$ cat src/rtl/uart_rx_fifo.sv
// 8N1 UART receiver with mid-bit sampling feeding a first-word-fall-through FIFO.
// Framing errors and dropped bytes are reported as single-cycle pulses.
module uart_rx_fifo #(
    parameter int CLKS_PER_BIT    = 104,
    parameter int FIFO_DEPTH_LOG2 = 4
) (
    input  logic                     CLK,
    input  logic                     rst,
    input  logic                     RX,
    input  logic                     rden,
    output logic [7:0]               data_out,
    output logic                     empty,
    output logic                     full,
    output logic [FIFO_DEPTH_LOG2:0] fill_lvl,
    output logic                     frame_err,
    output logic                     overrun
);
    localparam int          PW        = FIFO_DEPTH_LOG2 + 1;
    localparam int          DEPTH     = 1 << FIFO_DEPTH_LOG2;
    localparam logic [15:0] HALF_LAST = 16'(CLKS_PER_BIT / 2 - 1);
    localparam logic [15:0] BIT_LAST  = 16'(CLKS_PER_BIT - 1);

    typedef enum logic [2:0] {IDLE, START, DATA, STOP, WAIT_IDLE} state_t;

    logic          rx_meta_reg;
    logic          rx_s_reg;
    state_t        state_reg, state_next;
    logic [15:0]   baud_reg, baud_next;
    logic [2:0]    bit_reg, bit_next;
    logic [7:0]    shift_reg, shift_next;
    logic          push_req;
    logic          ferr_next;
    logic          frame_err_reg;
    logic          overrun_reg;
    logic [PW-1:0] wptr_reg;
    logic [PW-1:0] rptr_reg;
    logic [7:0]    mem [DEPTH];
    logic          pop;
    logic          push_ok;

    always_ff @(posedge CLK) begin
        if (rst) begin
            rx_meta_reg <= 1'b1;
            rx_s_reg    <= 1'b1;
        end else begin
            rx_meta_reg <= RX;
            rx_s_reg    <= rx_meta_reg;
        end
    end

    always_ff @(posedge CLK) begin
        if (rst) begin
            state_reg     <= IDLE;
            baud_reg      <= '0;
            bit_reg       <= '0;
            shift_reg     <= '0;
            frame_err_reg <= 1'b0;
            overrun_reg   <= 1'b0;
        end else begin
            state_reg     <= state_next;
            baud_reg      <= baud_next;
            bit_reg       <= bit_next;
            shift_reg     <= shift_next;
            frame_err_reg <= ferr_next;
            overrun_reg   <= push_req && !push_ok;
        end
    end

    always_comb begin
        state_next = state_reg;
        baud_next  = baud_reg;
        bit_next   = bit_reg;
        shift_next = shift_reg;
        push_req   = 1'b0;
        ferr_next  = 1'b0;
        case (state_reg)
            IDLE: begin
                if (!rx_s_reg) begin
                    baud_next  = '0;
                    state_next = START;
                end
            end
            START: begin
                // Confirm the start bit at its middle; a high line here was a glitch.
                if (baud_reg == HALF_LAST) begin
                    if (!rx_s_reg) begin
                        baud_next  = '0;
                        bit_next   = '0;
                        state_next = DATA;
                    end else begin
                        state_next = IDLE;
                    end
                end else begin
                    baud_next = baud_reg + 16'd1;
                end
            end
            DATA: begin
                if (baud_reg == BIT_LAST) begin
                    baud_next           = '0;
                    shift_next[bit_reg] = rx_s_reg;
                    if (bit_reg == 3'd7) begin
                        state_next = STOP;
                    end else begin
                        bit_next = bit_reg + 3'd1;
                    end
                end else begin
                    baud_next = baud_reg + 16'd1;
                end
            end
            STOP: begin
                // Leave at mid-stop-bit so a back-to-back start edge is not missed.
                if (baud_reg == BIT_LAST) begin
                    baud_next = '0;
                    if (rx_s_reg) begin
                        push_req   = 1'b1;
                        state_next = IDLE;
                    end else begin
                        ferr_next  = 1'b1;
                        state_next = WAIT_IDLE;
                    end
                end else begin
                    baud_next = baud_reg + 16'd1;
                end
            end
            WAIT_IDLE: begin
                if (rx_s_reg) begin
                    state_next = IDLE;
                end
            end
            default: state_next = IDLE;
        endcase
    end

    assign fill_lvl = wptr_reg - rptr_reg;
    assign empty    = (fill_lvl == '0);
    assign full     = (fill_lvl == PW'(DEPTH));
    assign pop      = rden && !empty;
    // A pop in the same cycle frees the slot, so a full FIFO can still accept.
    assign push_ok  = push_req && (!full || pop);

    always_ff @(posedge CLK) begin
        if (push_ok) begin
            mem[wptr_reg[FIFO_DEPTH_LOG2-1:0]] <= shift_reg;
        end
    end

    always_ff @(posedge CLK) begin
        if (rst) begin
            wptr_reg <= '0;
            rptr_reg <= '0;
        end else begin
            if (push_ok) begin
                wptr_reg <= wptr_reg + PW'(1);
            end
            if (pop) begin
                rptr_reg <= rptr_reg + PW'(1);
            end
        end
    end

    assign data_out  = empty ? 8'h00 : mem[rptr_reg[FIFO_DEPTH_LOG2-1:0]];
    assign frame_err = frame_err_reg;
    assign overrun   = overrun_reg;

endmodule

$ cat config.mk
export PLATFORM = ihp-sg13g2
export DESIGN_NAME = uart_rx_fifo
export DESIGN_NICKNAME = d
export VERILOG_FILES = /design/src/rtl/uart_rx_fifo.sv
export SDC_FILE = /design/constraint.sdc
export NUM_CORES = 1
export LEC_CHECK = 0
export BUFFER_PORTS_ARGS = -buffer_cell sg13g2_buf_2
export CORE_ASPECT_RATIO = 1.25
export CORE_UTILIZATION = 52
export CTS_CLUSTER_SIZE = 8
export DETAILED_ROUTE_END_ITERATION = 12
export PLACE_DENSITY_LB_ADDON = 0.1
export SLEW_MARGIN = 5
export SYNTH_ARGS = -nofsm -noshare
export SYNTH_HDL_FRONTEND = slang
export SYNTH_SLANG_ARGS = --single-unit
$ cat constraint.sdc
create_clock -name CLK -period 1.5 [get_ports CLK]
set_input_delay 0.225 -clock CLK [delete_from_list [all_inputs] [get_ports CLK]]
set_output_delay 0.225 -clock CLK [all_outputs]
set_load 0.1 [all_outputs]
==> results_dict.tcl, run 1 <==
set metrics [dict create \
    synthesis.area_sq_um 16600 \
    htree_levels 5 \
    gp_congestion 0.499 \
    hold_slack_ns 0.0258 \
    vias 6593 \
    dr.pass1.iters 5 \
    wl_metal2_um 17100 \
    p_int_mw 10.3 \
    skew_ns 0.00657 \
    start_kind "register" \
    path_buf_inv 3 \
    crit_start "rptr_reg[0]$_SDFFE_PP0P_" \
    clk_path_buf_depth 3 \
    routed_wl_um 29400 \
    die_h_um 235 \
    tns_ns -28.81 \
    layout_setup_ws_ns -0.418 \
    tightest_slew_ns 0.342 \
    utilization_pct 66.9 \
    fin_cells 1094 \
    first_iter_violations 395 \
    slew_violations 0 \
    critPathMostFrequentCell "nor2b_2" \
    power_switching_mw 2.42 \
    clkTransAtPathRegs_ns 0.03 \
    layout.nets 1084 \
    first_global_vias 6732 \
    cts_root_buf "buf_8" \
    yosysSeqAreaShare_pct 52.0 \
    num_rows 52 \
    status "finished with violations" \
    ys_seq_elements 176 \
    portBuffers 20 \
    avgViaCountPerCell 6.03 \
    path_delay_family "simple AND/OR/NAND/NOR gates" \
    clkPwrFrac_pct 37.1 \
    dieArea_sq_um 45700 \
    ir_drop_v 0.00855 \
    antenna_found_initial 0 \
    largest_reg_flops 128 \
    start_util_pct 52.9 \
    grt_pass1_wl_um 45700 \
    rsz0062_at_grt "yes" \
    rr_startpoint "rptr_reg[1]$_SDFFE_PP0P_" \
    fin_crit_sh_pct 128 \
    cts.sinks 176 \
    wl_metal3_um 11300 \
    slowest_stage "dfrbpq_2" \
    die_x_um 195 \
    post-route-min-period_ns 1.92 \
    crit_required_ns 1.27 \
    numCtsBuffers 49 \
    synth_area_per_cell_sq_um 21.6 \
    wire_per_inst_um 26.9 \
    overflow 0 \
    drive_gt1_share_pct 14.8 \
    crit_chain "nor2b_2 > buf_1 > and3_2 > o21ai_1 > nand4_1 > and2_2 > buf_8 > nor2b_2 > buf_16" \
    switching_share_pct 19.0 \
    leakagePower_nw 803 \
    drc 0 \
    dp_cells 1000 \
    gr-usage-all-layers_pct 8.66 \
    violations "fanout limit, setup timing" \
    crit_path_max_fanout 8 \
    diodes 0 \
    hpwl_um 21500 \
    n_tap_cell 0 \
    hold_class "input port to register" \
    maxCapViolCount 0 \
    power_frac_comb_pct 12.3 \
    core-area_sq_um 31300 \
    endpoint_kind "output port" \
    fmax_ghz 0.521 \
    yosys_warnings 1 \
    maxUsedRoutingLayer "Metal4" \
    clock_latency_ns 0.37 \
    cts_tree "done" \
    max_stage_delay_ns 0.20 \
    grt_max_degree 17 \
    wl_metal4_um 1020 \
    drv_fanout 1 \
    ys.flop_type "dfrbpq_1" \
    critPathKind "register to output port" \
    yosysUniqueCellTypes 33 \
    slew-limit-headroom_pct 86.4 \
    worstHoldStart "RX" \
    synthCells 768 \
    drtAntennaViolNets 0 \
    seqPwrFrac_pct 50.6 \
    crit_arrival_ns 1.69 \
    io_pins 21 \
    hold_viol_final 0 \
    power_density_nw_per_um2 608 \
    setup_violations 143 \
    areaGrowthSynthToFinish_pct 26.4 \
]
-- cells in the mapped netlist (9+ instances only) --
cell      number  area share (%)
or2_1         12            0.66
nor2_1        52             2.3
buf_1         51             2.2
nor3_1        22             1.2
mux2_1       143              16
mux4_1        40             9.2
dfrbpq_1     176              52
o21ai_1       28             1.5
xnor2_1       13             1.1
buf_4         20             1.8
nand2_1       20            0.88
inv_1         19            0.62
nor2b_1       26             1.4
nand3_1       26             1.4
nand4_1       16             1.1
nand2b_1       9            0.49
buf_2         16            0.88
a21oi_1       32             1.8
-- cells by family (layout without fill, tap and decap cells) --
group,count (synthesis),count (layout),synth area share (%)
DFF,176,176,52.0
other,1,176,0.0438
buffers and inverters,108,259,5.90
muxes,183,183,24.9
and+or+nand+nor,213,213,11.7
AOI/OAI and AO/OA,73,73,4.25
xor gates and xnor gates,14,14,1.23
-- per-layer routing --
metal | GRT usage, % | up-vias
Metal1 | - | 3367
Metal2 | 24.3 | 3040
Metal3 | 11.8 | 186
Metal4 | 0.118 | 0
Metal5 | 0 | -
-- what timing repair did --
item                                    CTS  global route
hold buffers                              0             0
pin swaps                                16            22
endpoints found under the hold margin     0             0
setup buffers                            17            18
endpoints found under the setup margin  143           174
gates resized for setup                  19            32
-- placed cells by master (no fill, tap or decap), types with 6 or more instances in the layout --
master | Yosys | routed
buf_16 | 1 | 27
nor2b_1 | 26 | 16
nor4_2 | 3 | 6
xnor2_1 | 13 | 13
inv_1 | 19 | 35
or2_1 | 12 | 11
nand2_1 | 20 | 15
o21ai_1 | 28 | 28
nand3_1 | 26 | 26
buf_4 | 20 | 11
mux2_1 | 143 | 143
dfrbpq_1 | 176 | 171
buf_1 | 51 | 103
nor2_1 | 52 | 50
nor2b_2 | 1 | 11
buf_8 | 1 | 58
nor3_1 | 22 | 17
nand4_1 | 16 | 16
nand2b_1 | 9 | 8
buf_2 | 16 | 25
a21oi_1 | 32 | 30
a22oi_1 | 7 | 7
mux4_1 | 40 | 40
tiehi | 1 | 176
-- per-stage QoR --
step	setup slack (ns)	area [sq um]	total power, mW
2_1_floorplan	-0.165	17900	7.51
3_3_place_gp	-0.120	18800	7.90
3_5_place_dp	-0.130	18800	7.92
4_1_cts	-0.363	20600	12.7
5_1_grt	-0.535	20900	13.1
6_report	-0.418	20900	12.7
-- path summary, 6_finish.rpt --
path | end | slack (ns) | cells after the start
hold / removal | rx_meta_reg$_SDFF_PP1_ | 0.03 | 2
hold reg to reg | rx_s_reg$_SDFF_PP1_ | 0.28 | 1
setup / recovery | data_out[5] | -0.42 | 9
setup reg to reg | wptr_reg[4]$_SDFFE_PP0P_ | -0.34 | 16
-- worst register-to-register path, delay by kind of cell, from the launching register on --
kind	cells	stage delay [ns]
and+or+nand+nor	3	0.29
buffers and inverters	10	0.84
muxes	1	0.14
DFF	1	0.19
AOI/OAI and AO/OA	2	0.25
-- power by group through the flow --
stage | Combinational (mW) | Clock [mW] | Sequential [mW]
floorplan | 1.04 | 0 | 6.47
finish | 1.57 | 4.73 | 6.44
detailed placement | 1.43 | 0 | 6.50
global route | 1.66 | 4.99 | 6.44
CTS | 1.47 | 4.77 | 6.44
global placement | 1.40 | 0 | 6.49
-- area by class of cell --
type	count	area, sq um
clock buffer	49	1500
tie	176	1280
clock inverter	16	87.1
inverter	19	103
timing repair buffer	175	2220
sequential	176	8630
multi-input combinational	483	7120
fill	1420	10400
No activity file was read; power rests on OpenSTA's default activity.
==> run 2, diff against run 1 <==
REMOVE_ABC_BUFFERS = 1   (was default)
==> results_dict.tcl, run 2 (synthesis results as in run 1) <==
set metrics [dict create \
    wl_metal2_um 16800 \
    die_h_um 235 \
    antenna_found_initial 0 \
    leakagePower_nw 799 \
    maxCapViolCount 0 \
    cts.sinks 176 \
    wl_metal4_um 890 \
    crit_arrival_ns 1.60 \
    hold_viol_final 0 \
    final_common_cell "tiehi" \
    overflow 0 \
    grt_max_degree 17 \
    vias 6491 \
    layout_setup_ws_ns -0.324 \
    die_x_um 195 \
    clkPwrFrac_pct 37.1 \
    wl_metal3_um 11600 \
    dr.pass1.iters 5 \
    power_frac_comb_pct 12.4 \
    crit_path_max_fanout 4 \
    gr-usage-all-layers_pct 8.74 \
    ir_drop_v 0.00917 \
    num_rows 52 \
    p_int_mw 10.3 \
    cts_tree "done" \
    dp_cells 1020 \
    critPathKind "register to output port" \
    drc 0 \
    drtAntennaViolNets 0 \
    switching_share_pct 19.0 \
    clock_latency_ns 0.37 \
    use_metal3_pct 12.4 \
    layout.nets 1094 \
    routed_wl_um 29300 \
    clkTransAtPathRegs_ns 0.03 \
    clk_path_buf_depth 3 \
    hpwl_um 22200 \
    core-area_sq_um 31300 \
    skew_ns 0.00456 \
    n_tap_cell 0 \
    wire_per_inst_um 26.6 \
    first_iter_violations 313 \
    fin_crit_sh_pct 122 \
    start_kind "register" \
    seqPwrFrac_pct 50.4 \
    status "finished with violations" \
    layout_common_cells "176 x tiehi, 168 x dfrbpq_1, 143 x mux2_1" \
    fmax_ghz 0.548 \
    power_density_nw_per_um2 607 \
    crit_required_ns 1.27 \
    largest_reg_flops 128 \
    slew-limit-headroom_pct 87.4 \
    endpoint_kind "output port" \
    areaGrowthSynthToFinish_pct 26.8 \
    tightest_slew_ns 0.317 \
    use_metal4_pct 0.255 \
    metal2_usage_pct 23.8 \
    grt_pass1_wl_um 46600 \
    power_switching_mw 2.42 \
    drive_gt1_share_pct 15.0 \
    diodes 0 \
    gp_congestion 0.497 \
    htree_levels 5 \
    drv_fanout 1 \
    slew_violations 0 \
    dieArea_sq_um 45700 \
    avgViaCountPerCell 5.88 \
    utilization_pct 67.1 \
    violations "fanout limit, setup timing" \
    portBuffers 20 \
    setup_violations 127 \
    hold_class "input port to register" \
    start_util_pct 52.9 \
    grt_busiest_layer "Metal2" \
    cts_root_buf "buf_8" \
    io_pins 21 \
    tns_ns -12.84 \
    first_global_vias 6880 \
    rsz0062_at_grt "yes" \
    nFillCells 1432 \
    fin_cells 1104 \
    numCtsBuffers 49 \
    post-route-min-period_ns 1.82 \
]
[run 2: cell count changes in the layout (fill, tap and decap cells not counted), moves of 2 or more]
cell      change
dfrbpq_1      -3
buf_8         -9
dfrbpq_2      +3
buf_1         +9
nor4_2        +2
buf_4         +2
buf_16        +2
buf_2         +5
nor4_1        -2
[run 2: what timing repair did]
action                                 in CTS  in global routing
setup endpoints to repair                 144                173
endpoints found under the hold margin       0                  1
hold buffers                                0                  1
gates resized for setup                    38                 26
pin swaps                                  24                 17
setup buffers                              22                 13
[run 2: worst paths after layout]
check / startpoint / end / slack, ns / cells after the start
setup / recovery: rptr_reg[2]$_SDFFE_PP0P_ / fill_lvl[4] / -0.32 / 9
hold / removal: rst / baud_reg[1]$_SDFFE_PP0P_ / 0.07 / 2
setup reg to reg: baud_reg[9]$_SDFFE_PP0P_ / mem[6][1]$_DFFE_PP_ / -0.14 / 9
hold reg to reg: rx_meta_reg$_SDFF_PP1_ / rx_s_reg$_SDFF_PP1_ / 0.30 / 1
[run 2: power by group through the flow]
| stage | Sequential (mW) | Combinational, mW | Clock [mW] |
|---|---|---|---|
| floorplan | 6.55 | 0.827 | 0 |
| global placement | 6.48 | 1.40 | 0 |
| detailed placement | 6.48 | 1.42 | 0 |
| CTS | 6.42 | 1.50 | 4.79 |
| global route | 6.42 | 1.69 | 4.99 |
| finish | 6.43 | 1.59 | 4.73 |
[run 2: through the flow]
| step | cell area (sq um) | power, mW | setup slack, ns | hold WS (ns) |
|---|---|---|---|---|
| after floorplan | 17000 | 7.38 | -0.954 | 0.266 |
| after global placement | 18900 | 7.88 | -0.147 | 0.276 |
| after detailed placement | 18900 | 7.90 | -0.174 | 0.289 |
| after CTS | 20800 | 12.7 | -0.361 | 0.00814 |
| after global routing | 21000 | 13.1 | -0.442 | 0.0552 |
| final | 21000 | 12.7 | -0.324 | 0.0656 |
[run 2: worst max-delay path, cell delays in order (launching register included)]
cell and delay, ns:
dfrbpq_2 0.19, nand2b_2 0.13, a21o_2 0.17, buf_1 0.07
buf_2 0.07, o21ai_1 0.11, buf_1 0.10, o21ai_1 0.06
xnor2_1 0.18, buf_16 0.14
[run 2: layer usage]
| metal | vias to the layer above | part of all wire [%] |
|---|---|---|
| Metal1 | 3399 | - |
| Metal2 | 2923 | 57 |
| Metal3 | 167 | 40 |
| Metal4 | 2 | 3.0 |
| Metal5 | - | 0.0034 |
[run 2: area by class of cell]
class	instances	area (sq um)	area share, %
Clock buffer	49	1500	7.16
Clock inverter	16	87.1	0.415
Inverter	19	103	0.492
Timing Repair Buffer	185	2260	10.7
Tie cell	176	1280	6.08
Multi-Input combinational cell	483	7140	34.0
Sequential cell	176	8640	41.1
==> run 3, diff against run 2 <==
BUFFER_PORTS_ARGS = -buffer_cell sg13g2_buf_1   (was -buffer_cell sg13g2_buf_2)
==> results_dict.tcl, run 3 (synthesis results as in run 1) <==
set metrics [dict create \
    first_global_vias 6752 \
    first_iter_violations 347 \
    hold_depth 2 \
    overflow 0 \
    wl_metal4_um 650 \
    switching_share_pct 19.0 \
    slew-limit-headroom_pct 83.1 \
    clk_path_buf_depth 3 \
    largest_reg_flops 128 \
    die_x_um 195 \
    gp_congestion 0.488 \
    holdPathEnd "state_reg[1]$_SDFFE_PP0P_" \
    antenna_found_initial 0 \
    tightest_slew_ns 0.424 \
    final_common_cell "tiehi" \
    power_switching_mw 2.44 \
    worstHoldStart "rst" \
    layout.nets 1087 \
    reg2reg_setup_slack_ns -0.14 \
    numCtsBuffers 49 \
    grt_pass1_wl_um 46800 \
    power_frac_comb_pct 12.5 \
    crit_arrival_ns 1.57 \
    hold_viol_final 0 \
    tns_ns -14.83 \
    avgViaCountPerCell 5.89 \
    endpoint_kind "output port" \
    max_stage_delay_ns 0.19 \
    portBuffers 20 \
    dieArea_sq_um 45700 \
    layout_setup_ws_ns -0.298 \
    hpwl_um 22400 \
    hold_class "input port to register" \
    cts.sinks 176 \
    cts_tree "done" \
    clkPwrFrac_pct 37.1 \
    nFillCells 1451 \
    gr-usage-all-layers_pct 8.87 \
    vias 6462 \
    num_rows 52 \
    io_pins 21 \
    crit_chain "nand2b_2 > a21o_1 > o21ai_1 > nand4_1 > and2_2 > buf_8 > nor2b_2 > buf_8" \
    wire_per_inst_um 27.1 \
    skew_ns 0.00767 \
    drtAntennaViolNets 0 \
    areaGrowthSynthToFinish_pct 24.7 \
    path_depth 8 \
    seqPwrFrac_pct 50.4 \
    p_total_mw 12.8 \
    ir_drop_v 0.00784 \
    crit_path_max_fanout 8 \
    dr.pass1.iters 4 \
    wl_metal2_um 17400 \
    power_density_nw_per_um2 619 \
    n_tap_cell 0 \
    fin_crit_sh_pct 120 \
    hold_slack_ns 0.117 \
    slowest_stage "dfrbpq_2" \
    setup_violations 143 \
    rr_worst_depth 10 \
    rsz0062_at_grt "yes" \
    core-area_sq_um 31300 \
    cts_root_buf "buf_8" \
    drv_fanout 1 \
    fmax_ghz 0.556 \
    start_kind "register" \
    critPathKind "register to output port" \
    die_h_um 235 \
    path_buf_inv 2 \
    htree_levels 5 \
    violations "fanout limit, setup timing" \
    path_delay_family "simple AND/OR/NAND/NOR gates" \
    drc 0 \
    crit_required_ns 1.27 \
    critPathMostFrequentCell "buf_8" \
    rr_startpoint "rptr_reg[1]$_SDFFE_PP0P_" \
    routed_wl_um 29700 \
    multi_input_area_sq_um 7110 \
    slew_violations 0 \
    seq_area_sq_um 8630 \
    p_int_mw 10.4 \
    layout_common_cells "176 x tiehi, 170 x dfrbpq_1, 143 x mux2_1" \
    leakagePower_nw 809 \
    grt_max_degree 17 \
    reg2reg_to "mem[13][6]$_DFFE_PP_" \
    drive_gt1_share_pct 13.4 \
    wl_metal3_um 11600 \
    start_util_pct 52.9 \
    diodes 0 \
    clkTransAtPathRegs_ns 0.03 \
    clock_latency_ns 0.37 \
    status "finished with violations" \
    post-route-min-period_ns 1.80 \
    maxCapViolCount 0 \
]
run 3: changes by cell type in the layout (fill, tap and decap cells not counted), sizes merged:
| cell | delta |
|---|---|
| buf | -7 |
run 3: per-layer routing:
metal / share of wire, % / global-route usage [%]
Metal2: 59 / 24.6
Metal3: 39 / 12.3
Metal4: 2.2 / 0.127
Metal5: 0.020 / 0
run 3: how the worst max path moves through the flow:
stage / from / end / slack [ns]
CTS: rptr_reg[2]$_SDFFE_PP0P_ / full / -0.33
floorplan: register / data_out[0] / -0.95
global placement: baud_reg[9]$_SDFFE_PP0P_ / mem[13][1]$_DFFE_PP_ / -0.14
finish: rptr_reg[2]$_SDFFE_PP0P_ / data_out[3] / -0.30
global route: rptr_reg[2]$_SDFFE_PP0P_ / data_out[3] / -0.45
detailed placement: baud_reg[9]$_SDFFE_PP0P_ / mem[13][6]$_DFFE_PP_ / -0.14
run 3: power by group through the flow:
stage / combinational, mW / sequential, mW / clock [mW]
6_report: 1.59 / 6.45 / 4.75
3_5_place_dp: 1.34 / 6.50 / 0
5_1_grt: 1.68 / 6.45 / 5.00
3_3_place_gp: 1.32 / 6.50 / 0
2_1_floorplan: 0.827 / 6.55 / 0
4_1_cts: 1.50 / 6.45 / 4.79
run 3: layout make-up:
type	count	share of cell area, %
clock buffers	49	7.28
clock inverters	16	0.421
inverters	19	0.500
multi-input cells	483	34.4
flip-flops and latches	176	41.8
tie cells	176	6.18
repair buffers	178	9.48
run 3: what timing repair did:
action                                  in CTS  in global routing
pin swaps                                   13                 14
endpoints found under the setup margin     133                164
setup buffers                               10                 13
gates cloned                                 0                  0
hold endpoints to repair                     1                  0
hold buffers                                 1                  0
gates resized for setup                     25                 22
run 3: per-stage QoR:
step	worst slack, ns	area, sq um	util [%]	instances
finish	-0.298	20700	66.0	1097
global route	-0.448	20700	66.0	1097
CTS	-0.332	20400	65.2	1085
detailed placement	-0.141	18600	59.5	1009
global placement	-0.143	18600	59.5	1009
floorplan	-0.954	17000	-	854
